**config.mk**
```make
export PLATFORM = ihp-sg13g2
export DESIGN_NAME = tri_gate_ctrl
export DESIGN_NICKNAME = d
export VERILOG_FILES = /design/src/rtl/apu_pkg.sv /design/src/rtl/apu_frame_seq.sv /design/src/rtl/tri_gate_ctrl.sv
export SDC_FILE = /design/constraint.sdc
export NUM_CORES = 1
export LEC_CHECK = 0
export BUFFER_PORTS_ARGS = -buffer_cell sg13g2_buf_2
export CAP_MARGIN = 20
export CORE_ASPECT_RATIO = 1.4
export CORE_MARGIN = 20
export CORE_UTILIZATION = 30
export DETAILED_ROUTE_END_ITERATION = 6
export GPL_TIMING_DRIVEN = 0
export PLACE_DENSITY = 0.56
export SLEW_MARGIN = 20
export SYNTH_ARGS = -nofsm -noshare
export SYNTH_HDL_FRONTEND = slang
export SYNTH_SLANG_ARGS = --single-unit
```
**constraint.sdc**
```tcl
create_clock -name clk -period 1.1 [get_ports clk]
set_input_delay 0.11 -clock clk [delete_from_list [all_inputs] [get_ports clk]]
set_output_delay 0.11 -clock clk [all_outputs]
set_load 0.01 [all_outputs]
```
**src/rtl/apu_pkg.sv**
```systemverilog
// Shared APU definitions: length-counter lookup, frame-sequencer tick counts,
// register select codes and frame-sequence mode encoding.
package apu_pkg;

    localparam logic [15:0] TICK_QF1       = 16'd7457;
    localparam logic [15:0] TICK_HF1       = 16'd14913;
    localparam logic [15:0] TICK_QF3       = 16'd22371;
    localparam logic [15:0] TICK_END_4STEP = 16'd29829;
    localparam logic [15:0] TICK_END_5STEP = 16'd37281;

    typedef enum logic [1:0] {
        REG_LINEAR   = 2'd0,
        REG_UNUSED   = 2'd1,
        REG_TIMER_LO = 2'd2,
        REG_LEN_HI   = 2'd3
    } reg_addr_e;

    typedef enum logic {
        SEQ_4STEP = 1'b0,
        SEQ_5STEP = 1'b1
    } seq_mode_e;

    localparam logic [7:0] LEN_TABLE [0:31] = '{
        8'd10,  8'd254, 8'd20,  8'd2,   8'd40,  8'd4,   8'd80,  8'd6,
        8'd160, 8'd8,   8'd60,  8'd10,  8'd14,  8'd12,  8'd26,  8'd14,
        8'd12,  8'd16,  8'd24,  8'd18,  8'd48,  8'd20,  8'd96,  8'd22,
        8'd192, 8'd24,  8'd72,  8'd26,  8'd16,  8'd28,  8'd32,  8'd30
    };

    function automatic logic [7:0] len_lookup(input logic [4:0] idx);
        return LEN_TABLE[idx];
    endfunction

endpackage

```
**src/rtl/apu_frame_seq.sv**
```systemverilog
// APU frame sequencer: free-running cycle counter producing registered
// quarter-frame and half-frame ticks in 4-step or 5-step mode.
module apu_frame_seq
    import apu_pkg::*;
(
    input  logic clk,
    input  logic reset,
    input  logic frame_mode,
    output logic qf,
    output logic hf
);

    logic [15:0] cnt;
    logic [15:0] last;
    seq_mode_e   mode_q;
    seq_mode_e   mode_eff;
    logic        q_hit;
    logic        h_hit;

    // The mode input is only honoured on the count-0 cycle; elsewhere the
    // mode latched at the start of the sequence governs.
    always_comb begin
        mode_eff = (cnt == '0) ? seq_mode_e'(frame_mode) : mode_q;
        last     = (mode_eff == SEQ_5STEP) ? TICK_END_5STEP : TICK_END_4STEP;
        h_hit    = (cnt == TICK_HF1) || (cnt == last);
        q_hit    = h_hit || (cnt == TICK_QF1) || (cnt == TICK_QF3);
    end

    always_ff @(posedge clk) begin
        if (reset) begin
            cnt    <= '0;
            mode_q <= SEQ_4STEP;
            qf     <= 1'b0;
            hf     <= 1'b0;
        end else begin
            cnt    <= (cnt == last) ? '0 : cnt + 16'd1;
            mode_q <= mode_eff;
            qf     <= q_hit;
            hf     <= h_hit;
        end
    end

endmodule

```
**src/rtl/tri_gate_ctrl.sv**
```systemverilog
// Triangle channel gating: register file, linear counter, length counter and
// the step-enable gate, clocked by the shared frame sequencer ticks.
module tri_gate_ctrl
    import apu_pkg::*;
(
    input  logic       clk,
    input  logic       reset,
    input  logic       wr_en,
    input  logic [1:0] wr_addr,
    input  logic [7:0] wr_data,
    input  logic       ch_en,
    input  logic       frame_mode,
    output logic [7:0] r1,
    output logic [7:0] r3,
    output logic [7:0] r4,
    output logic       step_en,
    output logic       len_active,
    output logic       qf,
    output logic       hf,
    output logic [6:0] lin_cnt
);

    reg_addr_e  addr;
    logic       wr_len;
    logic [7:0] len_cnt;
    logic [7:0] len_next;
    logic [6:0] lin_next;
    logic       reload_flag;
    logic       reload_next;

    apu_frame_seq u_frame_seq (
        .clk        (clk),
        .reset      (reset),
        .frame_mode (frame_mode),
        .qf         (qf),
        .hf         (hf)
    );

    // All counter decisions use the pre-write r1; a $400B write lands after
    // quarter-frame processing so qf sees the old reload flag.
    always_comb begin
        addr        = reg_addr_e'(wr_addr);
        wr_len      = wr_en && (addr == REG_LEN_HI);
        lin_next    = lin_cnt;
        reload_next = reload_flag;
        len_next    = len_cnt;

        if (qf) begin
            if (reload_flag) begin
                lin_next = r1[6:0];
            end else if (lin_cnt != '0) begin
                lin_next = lin_cnt - 7'd1;
            end
            if (!r1[7]) begin
                reload_next = 1'b0;
            end
        end
        if (wr_len) begin
            reload_next = 1'b1;
        end

        if (!ch_en) begin
            len_next = '0;
        end else if (wr_len) begin
            len_next = len_lookup(wr_data[7:3]);
        end else if (hf && !r1[7] && (len_cnt != '0)) begin
            len_next = len_cnt - 8'd1;
        end
    end

    always_ff @(posedge clk) begin
        if (reset) begin
            r1          <= '0;
            r3          <= '0;
            r4          <= '0;
            lin_cnt     <= '0;
            len_cnt     <= '0;
            reload_flag <= 1'b0;
            step_en     <= 1'b0;
            len_active  <= 1'b0;
        end else begin
            lin_cnt     <= lin_next;
            len_cnt     <= len_next;
            reload_flag <= reload_next;
            step_en     <= (lin_cnt != '0) && (len_cnt != '0);
            len_active  <= (len_cnt != '0);
            if (wr_en) begin
                case (addr)
                    REG_LINEAR:   r1 <= wr_data;
                    REG_TIMER_LO: r3 <= wr_data;
                    REG_LEN_HI:   r4 <= wr_data;
                    default:      ;
                endcase
            end
        end
    end

endmodule

```
==> metrics, run 1 <==
run status complete, but fails checks; failing checks max-fanout violations, negative setup slack; Layout Area Growth over Synthesis 38.37%; final setup margin -0.01206 ns; Port Buffers 49; CP Class reg -> reg; worst reg2reg path depth 6; Num CTS Buffers 17; Final Cell Area 0.008237 mm^2; Setup Viol. Count Final 4; Slew HR 89.53%; CP arrival 1.29 ns; Worst Path Required 1.27 ns; core utilization of the finished layout 42.75%; HP Start wr_data[0]; Mapped Area 0.005953 mm^2; Leak Pwr 734.6 nW; Netlist cell types 31; Root Driver buf_8; initial drt markers 199; Min-Delay Endpoint r1[0]; Top Ports 50; Synth top area share 50.20%; share of cells above drive strength 1 21.42%; DP Area 0.006964 mm^2; Worst Path Max Fanout 6; Final GP Congestion 0.5095; Synth area leader dfrbpq_1; Worst Skew 0.005285 ns; number of synthesized register bits 61; Antenna Nets Post-Route 0; DR pass1 iterations 4; RSZ-0062 raised after global routing yes; Area contributors post-synth dfrbpq_1 (50%), nand2_1 (7.7%), a21oi_1 (6.7%), o21ai_1 (4.1%), nor2_1 (3.0%); Max Root-Sink Buffers 2; fmax 899.2 MHz; Max Cap Viol 0; flop2flop setup slack -0.01 ns; gr ovfl total 0; Reg-to-Reg Start u_frame_seq.cnt[6]; WHS Path Cells 3; ant diodes 0; crit-path cells buf_8 > nand4_1 > nor4_2 > nand3_1 > xor2_1 > nor2_2; CTS tree done; dpl hpwl 10300 um; wire length on Metal4 504 um; Final #Nets 579; worst slack, placed -0.3602 ns; sequential share of the synthesized area 50.20%; Worst setup SP type register; Fill cells 1199; cell with the most instances after synthesis nand2_1; Synth Area per Inst 15.46 um^2; GRT Total Usage 5.724%; synth cell count leaders nand2_1 (63), dfrbpq_1 (61), a21oi_1 (44); slowest CP cell nor4_2; Worst Hold Class in -> reg; Largest stage delay, worst path 0.24 ns; die area 0.03287 mm^2; yosys warns 1; core area 0.01927 mm^2; Die H 206.7 um; reg2reg end u_frame_seq.cnt[15]; Setup Total Neg Slack -0.02594 ns; post-route clock period utilization 101.1%; Top FF cell, synth dfrbpq_1; WL Metal2 7912 um; Final Hold Violating Endpoints 0; pwr/cell area 778.4 mW/mm^2; Num Clock Sinks 61; pin count of the biggest net entering global routing 17; Metal3 WL post-DR 5090 um; Tightest Pin Transition 0.2625 ns; synthesized instance count 385; Via density 5.671; Clock Pin Slew Worst Setup and Hold Paths 0.03 ns; wire per inst 23.91 um; max-fanout violation count 1; H-tree depth 4; peak supply drop 0.01497 V; die width 159.1 um; Worst-Skew Late Latency 0.30 ns; minimum clock period 1.112 ns; via count 3204; n_taps 0; FP Rows 43; max-slew violations 0; Initial Util 30.89%; Remaining DRCs 0; routed wire length 13510 um; number of global-route vias before repair 3006; first-pass GRT wire length 20610 um; crit end category register; initial antenna violation count 0
[flip-flops by register name, indices dropped and copies added (netlist names)]
| register | flops |
|---|---|
| len_active | 1 |
| r3 | 8 |
| lin_cnt | 7 |
| len_cnt | 8 |
| r1 | 8 |
| u_frame_seq.cnt | 16 |
| reload_flag | 1 |
| u_frame_seq.mode_q | 1 |
| u_frame_seq.qf | 1 |
| u_frame_seq.hf | 1 |
| r4 | 8 |
| step_en | 1 |
[cells in the final DEF, fill, tap and decap left out, types with 2 or more instances in the layout]
master / Yosys / layout
buf_16: 0 / 16
and3_1: 4 / 4
nand4_1: 7 / 7
dlygate4sd3_1: 0 / 3
nor2_1: 25 / 16
a21o_1: 5 / 5
nor2_2: 2 / 11
buf_2: 2 / 57
inv_1: 13 / 16
xor2_1: 7 / 7
tiehi: 1 / 61
buf_1: 17 / 55
nor3_1: 19 / 15
nor4_1: 9 / 3
nand2b_2: 0 / 2
nand2_1: 63 / 62
nor2b_1: 13 / 13
dfrbpq_1: 61 / 46
and2_1: 8 / 8
a21oi_1: 44 / 43
xnor2_1: 6 / 6
or2_1: 9 / 9
nor4_2: 2 / 8
buf_8: 1 / 5
o21ai_1: 27 / 27
nand2b_1: 9 / 7
mux2_1: 3 / 3
nand3_1: 14 / 14
dfrbpq_2: 0 / 15
or4_1: 2 / 2
nor3_2: 0 / 4
a221oi_1: 6 / 6
a22oi_1: 3 / 3
[critical path: cells and delay by family (launching register included)]
family	cells	cell delay [ns]
buffers and inverters	1	0.08
XOR/XNOR	1	0.13
AND/OR/NAND/NOR	4	0.58
flip-flops	1	0.20
[how the worst max path moves through the flow]
stage                                  start                   to  slack (ns)  depth (start not counted)
after floorplan           u_frame_seq.cnt[1]  u_frame_seq.cnt[10]       0.005                          5
after global placement    u_frame_seq.cnt[1]  u_frame_seq.cnt[10]       -0.18                          5
after detailed placement  u_frame_seq.cnt[6]  u_frame_seq.cnt[10]       -0.36                          9
after CTS                 u_frame_seq.cnt[0]  u_frame_seq.cnt[15]      -0.003                          7
after global routing      u_frame_seq.cnt[6]  u_frame_seq.cnt[14]       -0.10                          7
final                     u_frame_seq.cnt[6]  u_frame_seq.cnt[15]       -0.01                          6
[where the power goes]
part	internal, mW	switching (mW)
combinational	0.132	0.186
sequential	3.07	0.0258
clock	2.18	0.819
total	5.38	1.03
[metrics by stage]
stage | hold WS (ns) | power (mW) | instances
floorplan | 0.1694 | 3.279 | 445
global placement | 0.2508 | 3.381 | 494
detailed placement | 0.2542 | 3.401 | 512
CTS | 0.006349 | 6.454 | 555
global route | 0.02434 | 6.612 | 565
finish | 0.01708 | 6.412 | 565
[metal layers]
layer | global-route usage [%] | vias to the layer above | part of all wire, %
Metal1 | - | 1679 | -
Metal4 | 0 | 0 | 3.7
Metal3 | 7.733 | 102 | 38
Metal2 | 16.31 | 1423 | 59
Metal5 | 0 | - | 0
[cell type report]
| cell class | count | area (um^2) | share of cell area [%] |
|---|---|---|---|
| Timing Repair Buffer | 102 | 941.7 | 11.43 |
| Clock buffer | 17 | 749.3 | 9.097 |
| Multi-Input combinational cell | 290 | 2869 | 34.82 |
| Inverter | 13 | 70.76 | 0.8590 |
| Tie cell | 61 | 442.7 | 5.374 |
| Buffer | 18 | 132.5 | 1.608 |
| Clock inverter | 3 | 16.33 | 0.1982 |
| Sequential cell | 61 | 3016 | 36.61 |
[logic make-up after synthesis]
group / count (synthesis) / share of synthesized area (%)
multiplexers: 3 / 0.9144
buffers and inverters: 33 / 3.962
AND/OR/NAND/NOR: 189 / 27.74
XOR/XNOR: 13 / 3.170
flip-flops: 61 / 50.20
AO/OA/AOI/OAI: 85 / 13.90
other: 1 / 0.1219
[what timing repair did]
item,4_1_cts,5_1_grt
endpoints found under the setup margin,28,20
resized for setup,30,23
setup buffers,22,11
hold endpoints to repair,3,0
hold buffers,3,0
pin swaps,13,29
(Power assumes the default switching activity.)
==> run 2: changes to the inputs <==
--- a/config.mk
+++ b/config.mk
@@ -13,7 +13,7 @@
 export DETAILED_ROUTE_END_ITERATION = 6
 export GPL_TIMING_DRIVEN = 0
 export PLACE_DENSITY = 0.56
-export SLEW_MARGIN = 20
+export SLEW_MARGIN = 15
 export SYNTH_ARGS = -nofsm -noshare
 export SYNTH_HDL_FRONTEND = slang
 export SYNTH_SLANG_ARGS = --single-unit
==> constraint.sdc (replaced) <==
create_clock -name clk -period 1.1 [get_ports clk]
set_input_delay 0.33 -clock clk [delete_from_list [all_inputs] [get_ports clk]]
set_output_delay 0.33 -clock clk [all_outputs]
set_load 0.01 [all_outputs]
==> run 2 against run 1 <==
  * The flow still finishes with violations (max-fanout violations, negative setup slack)
  * Sequential share of layout area grew 0.13 points
  * Total power is essentially flat
  * Register-to-register slack is essentially flat
  * Critical path depth is the same
  * Count of clock-buffer cells in the layout is the same
  * Clock skew grew 0.0014 ns
  * Cell area shrank 0.35%
  * Final cell count shrank 0.35%
  * Critical path type unchanged
==> metrics, run 2 (synthesis gave the netlist of run 1 again) <==
Metal3 WL post-DR 5053 um (-0.73%); Worst Path Max Fanout 6 (unchanged); core area 0.01927 mm^2 (unchanged); Num Clock Sinks 61 (unchanged); slowest CP cell nor4_2; die width 159.1 um (unchanged); initial drt markers 188 (-5.5%); Worst Path Required 1.28 ns (about the same); Clk network pwr share 46.8% (about the same); n_taps 0 (unchanged); Critical Path Start u_frame_seq.cnt[6]; CP arrival 1.29 ns (about the same); CTS tree done; Remaining DRCs 0 (unchanged); final setup margin -0.01199 ns (+0.00007650 ns); wire per inst 24.03 um (+0.52%); minimum clock period 1.112 ns (-0.00007650 ns); routed wire length 13530 um (+0.16%); DP Area 0.006964 mm^2 (unchanged); Root Driver buf_8; most frequent cells in the layout nand2_1 (62), tiehi (61), buf_2 (60); RSZ-0062 raised after global routing yes; combinational share of power 4.9% (about the same); Slew HR 89.68% (+0.15 points); failing checks max-fanout violations, negative setup slack; Clock Pin Slew Worst Setup and Hold Paths 0.03 ns (about the same); Top Ports 50 (unchanged); die area 0.03287 mm^2 (unchanged); H-tree depth 4 (unchanged); Psw 1.032 mW (+0.17%); Port Buffers 49 (unchanged); max-slew violations 0 (unchanged); Worst Hold Class in -> reg; Final Hold Violating Endpoints 0 (unchanged); Max Root-Sink Buffers 2 (unchanged); via count 3194 (-0.31%); Largest Register u_frame_seq.cnt; pwr/cell area 780.8 mW/mm^2 (+0.31%); crit end category register; switch share 16.10% (+0.034 points); FP Rows 43 (unchanged); Largest stage delay, worst path 0.24 ns (about the same); max-fanout violation count 1 (unchanged); Num CTS Buffers 17 (unchanged); fmax 899.3 MHz (about the same); first-pass GRT wire length 20550 um (-0.32%); post-route clock period utilization 101.1% (about the same); Layout Area Growth over Synthesis 37.88%; Fill cells 1203 (+0.33%); Initial Util 30.89% (unchanged); WL Metal2 7876 um (-0.46%); Worst-Skew Late Latency 0.29 ns (about the same); ant diodes 0 (unchanged); run status complete, but fails checks; commonest non-fill, non-tap cell in the layout nand2_1; Final #Nets 577 (-0.35%); share of cells above drive strength 1 22.20% (+0.79 points); max reg flops 16 (unchanged); Tightest Pin Transition 0.2588 ns (-0.003704 ns); Leak Pwr 735.5 nW (+0.13%); Reg-to-Reg Start u_frame_seq.cnt[6]; gr ovfl total 0 (unchanged); Worst setup SP type register; GRT Total Usage 5.721% (about the same); initial antenna violation count 0 (unchanged); crit-path cells buf_8 > nand4_1 > nor4_2 > nand3_1 > xor2_1 > nor2_2; DR pass1 iterations 4 (unchanged); Antenna Nets Post-Route 0 (unchanged); Die H 206.7 um (unchanged); number of global-route vias before repair 2986 (-0.67%); Max Cap Viol 0 (unchanged); peak supply drop 0.01492 V (-0.32%); dpl hpwl 10300 um (unchanged); Final GP Congestion 0.5095 (unchanged); Worst Skew 0.006694 ns (+0.001409 ns); Pint 5.377 mW (about the same); HP Start reset; Final Cell Area 0.008208 mm^2 (-0.35%); Min Hold Slack 0.1722 ns (+0.1552 ns); CP Class reg -> reg; Setup Viol. Count Final 5 (+1); Via density 5.673 (about the same); pin count of the biggest net entering global routing 17 (unchanged); Flop pwr share 48.3% (about the same); wire length on Metal4 599 um (+19%)
==> run 2: cell count changes in the layout (fill, tap and decap cells not counted) <==
| cell | before | now |
|---|---|---|
| buf_2 | 57 | 60 |
| dlygate4sd3_1 | 3 | 0 |
| buf_1 | 55 | 52 |
| buf_4 | 1 | 2 |
==> run 2: power by group through the flow <==
stage	Clock [mW]	Sequential [mW]	Combinational (mW)
floorplan	0	3.11	0.166
global placement	0	3.11	0.267
detailed placement	0	3.11	0.286
CTS	3.05	3.09	0.300
global route	3.16	3.10	0.348
finish	3.00	3.10	0.312
==> run 2: area by class of cell <==
cell class / instances / area [um^2] / share of cell area [%]
Buffer: 18 / 132.5 / 1.614
Clock buffer: 17 / 749.3 / 9.129
Clock inverter: 3 / 16.33 / 0.1989
Inverter: 13 / 70.76 / 0.8621
Multi-Input combinational cell: 290 / 2869 / 34.95
Sequential cell: 61 / 3016 / 36.74
Tie cell: 61 / 442.7 / 5.393
Timing Repair Buffer: 100 / 912.6 / 11.12
==> run 2: worst max-delay path, delay by kind of cell, from the launching register on <==
family | cells | cell delay, ns
simple gates | 4 | 0.58
flops | 1 | 0.20
xor+xnor | 1 | 0.13
buf+inv | 1 | 0.08
==> run 2: timing repair <==
action,in CTS,in global routing
endpoints found under the setup margin,34,26
cloned,0,0
hold buffers,0,0
pin swaps,13,29
resized for setup,32,26
setup buffers,23,11
==> run 2: worst paths after layout <==
kind | slack [ns] | cells past startpoint | endpoint
hold reg to reg | 0.30 | 2 | r4[0]
hold / removal | 0.17 | 2 | len_active
setup reg to reg | -0.01 | 6 | u_frame_seq.cnt[15]
setup / recovery | -0.01 | 6 | u_frame_seq.cnt[15]
==> run 2: routing by layer <==
| metal | vias to the layer above | part of all wire [%] | GRT usage, % |
|---|---|---|---|
| Metal1 | 1674 | - | - |
| Metal2 | 1410 | 58 | 16.34 |
| Metal3 | 110 | 37 | 7.701 |
| Metal4 | 0 | 4.4 | 0 |
| Metal5 | - | 0 | 0 |
==> run 2: metrics by stage <==
stage	worst slack, ns	instances	utilization, %	power [mW]	TNS (ns)
after floorplan	0.005211	445	-	3.279	0
after global placement	-0.1820	494	35.46	3.381	-5.251
after detailed placement	-0.3781	512	36.14	3.401	-11.51
after CTS	-0.002722	553	41.62	6.448	-0.002722
after global routing	-0.1005	563	42.59	6.607	-0.7305
final	-0.01199	563	42.59	6.409	-0.02994
==> run 3: changes to the inputs <==
--- a/config.mk
+++ b/config.mk
@@ -9,10 +9,11 @@
 export CAP_MARGIN = 20
 export CORE_ASPECT_RATIO = 1.4
 export CORE_MARGIN = 20
-export CORE_UTILIZATION = 30
+export CORE_UTILIZATION = 52
 export DETAILED_ROUTE_END_ITERATION = 6
 export GPL_TIMING_DRIVEN = 0
-export PLACE_DENSITY = 0.56
+export PLACE_DENSITY = 0.85
+export SKIP_CTS_REPAIR_TIMING = 1
 export SLEW_MARGIN = 15
 export SYNTH_ARGS = -nofsm -noshare
 export SYNTH_HDL_FRONTEND = slang
==> run 3 against run 2 <==
  * The run still ends with max-fanout violations, negative setup slack unresolved
  * Wire length shrank 1.8%
  * Worst hold slack got worse by 0.035 ns
  * Via count increased by 3.1%
  * Sequential share of layout area increased by 1.6 points
  * Clock power is 43% lower
  * Die area decreased by 34%
  * Fmax shrank 14%
  * Count of clock-buffer cells in the layout unchanged
  * Non-clock buffer count up 3
  * Critical path type unchanged
  * Largest power group unchanged
==> metrics, run 3 (synthesis gave the netlist of run 1 again) <==
final setup margin -0.1912 ns (-0.1792 ns); Critical Path Start u_frame_seq.cnt[0]; Max Root-Sink Buffers 2 (unchanged); die area 0.02173 mm^2 (-34%); reg2reg end u_frame_seq.cnt[15]; RSZ-0062 raised after global routing yes; fmax 774.5 MHz (-14%); DR pass1 iterations 4 (unchanged); number of global-route vias before repair 3016 (+1.0%); routed wire length 13290 um (-1.8%); Worst Skew 0.005971 ns (-0.0007233 ns); gr ovfl total 0 (unchanged); Most Crowded Layer GR Metal2; Final Hold Violating Endpoints 0 (unchanged); die width 130.4 um (-18%); Metal2 GRT Util 22.56% (+6.2 points); Root Driver buf_4; WP buf/inv 2 (+1); Worst-Skew Late Latency 0.33 ns (+0.04 ns); worst reg2reg path depth 7 (+1); peak supply drop 0.009490 V (-36%); Reg-to-Reg Start u_frame_seq.cnt[0]; max reg flops 16 (unchanged); Final #Nets 580 (+0.52%); GRT Total Usage 7.947% (+2.2 points); slowest CP cell nand4_1; dpl hpwl 9433 um (-8.4%); initial antenna violation count 0 (unchanged); DP Area 0.006964 mm^2 (unchanged); Final Cell Area 0.007849 mm^2 (-4.4%); Port Buffers 49 (unchanged); Num Clock Sinks 61 (unchanged); CP Class reg -> reg; ant diodes 0 (unchanged); share of cells above drive strength 1 20.67% (-1.5 points); Clock Pin Slew Worst Setup and Hold Paths 0.03 ns (about the same); wire per inst 23.48 um (-2.3%); Slew HR 87.80% (-1.9 points); run status complete, but fails checks; Die H 166.6 um (-19%); crit end category register; commonest non-fill, non-tap cell in the layout nand2_1; Antenna Nets Post-Route 0 (unchanged); flop2flop setup slack -0.19 ns (-0.18 ns); via count 3294 (+3.1%); CP endpoint u_frame_seq.cnt[15]; post-route clock period utilization 117.4% (+16 points); Largest stage delay, worst path 0.21 ns (-0.03 ns); Remaining DRCs 0 (unchanged); Leak Pwr 236.8 nW (-68%); Num CTS Buffers 17 (unchanged); H-tree depth 4 (unchanged); Worst setup SP type register; FP Rows 32 (-26%); pin count of the biggest net entering global routing 17 (unchanged); Final GP Congestion 0.5297 (+4.0%); Largest Register u_frame_seq.cnt; Setup Viol. Count Final 16 (+11); Worst Path Max Fanout 5 (-1); max-slew violations 0 (unchanged); pwr/cell area 653.7 mW/mm^2 (-16%); Tightest Pin Transition 0.3060 ns (+0.04719 ns); Via density 5.820 (+2.6%); Worst Hold Class in -> reg; Min Hold Slack 0.1377 ns (-0.03454 ns); crit-path cells buf_8 > nand4_1 > buf_2 > nor4_2 > nand3_1 > xor2_1 > nor2_2; most frequent cells in the layout nand2_1 (63), tiehi (61), buf_1 (59); Max Cap Viol 0 (unchanged); Top Ports 50 (unchanged); CTS tree done; Initial Util 54.54% (+24 points); Metal4 Use GR 0.3017% (+0.30 points); CP top delay family simple AND/OR/NAND/NOR gates; core area 0.01092 mm^2 (-43%); Layout Area Growth over Synthesis 31.85%; initial drt markers 282 (+50%); max-fanout violation count 1 (unchanged); Metal3 GRT Util 10.56% (+2.9 points); n_taps 0 (unchanged); cell count along the critical path 7 (+1); Worst Path Required 1.32 ns (+0.04 ns); minimum clock period 1.291 ns (+0.1792 ns); first-pass GRT wire length 19350 um (-5.8%); failing checks max-fanout violations, negative setup slack; CP arrival 1.51 ns (+0.22 ns)
run 3: cell count changes in the layout (fill, tap and decap cells not counted), moves of 2 or more:
cell,before,now
buf_1,52,59
buf_16,16,0
buf_2,60,56
buf_8,5,21
dfrbpq_1,46,48
dfrbpq_2,15,13
run 3: area by class of cell:
| type | count | area [um^2] |
|---|---|---|
| clock buffer | 17 | 391.9 |
| tie | 61 | 442.7 |
| fill | 504 | 3066 |
| inverter | 13 | 70.76 |
| clock inverter | 3 | 16.33 |
| sequential | 61 | 3012 |
| timing repair buffer | 103 | 936.2 |
| buffer | 18 | 132.5 |
| multi-input combinational | 290 | 2847 |
run 3: metal layers:
layer / wire, um / vias to the layer above / part of all wire, %
Metal5: 0 / - / 0
Metal1: - / 1681 / -
Metal3: 4996 / 145 / 38
Metal4: 809 / 0 / 6.1
Metal2: 7481 / 1468 / 56
run 3: how the worst min path moves through the flow:
stage,start,to,slack [ns],depth (start not counted)
after floorplan,u_frame_seq.cnt[5],u_frame_seq.cnt[5],0.28,2
final,reset,len_active,0.14,2
after global placement,r4[1],r4[1],0.29,2
after CTS,reset,len_active,0.12,2
after detailed placement,r3[5],r3[5],0.30,2
after global routing,reset,len_active,0.12,2
run 3: worst register-to-register path: cells and delay by family, from the launching register on:
kind | cells | stage delay [ns]
flip-flops | 1 | 0.20
buffers and inverters | 2 | 0.23
AND/OR/NAND/NOR | 4 | 0.61
XOR/XNOR | 1 | 0.14
run 3: through the flow:
step                power (mW)  setup WS (ns)  TNS, ns  cells  utilization, %
CTS                      5.116        -0.4529   -5.784    532           67.54
floorplan                3.279       0.005211        0    445               -
global route             5.284        -0.2785   -2.196    566           71.91
finish                   5.131        -0.1912   -1.099    566           71.91
detailed placement       3.393        -0.4096   -10.31    512           63.80
global placement         3.370        -0.1300   -2.685    494           62.60
run 3: power by group:
part / internal (mW) / switching, mW
clock network: 1.10 / 0.619
logic: 0.128 / 0.191
registers: 3.07 / 0.0253
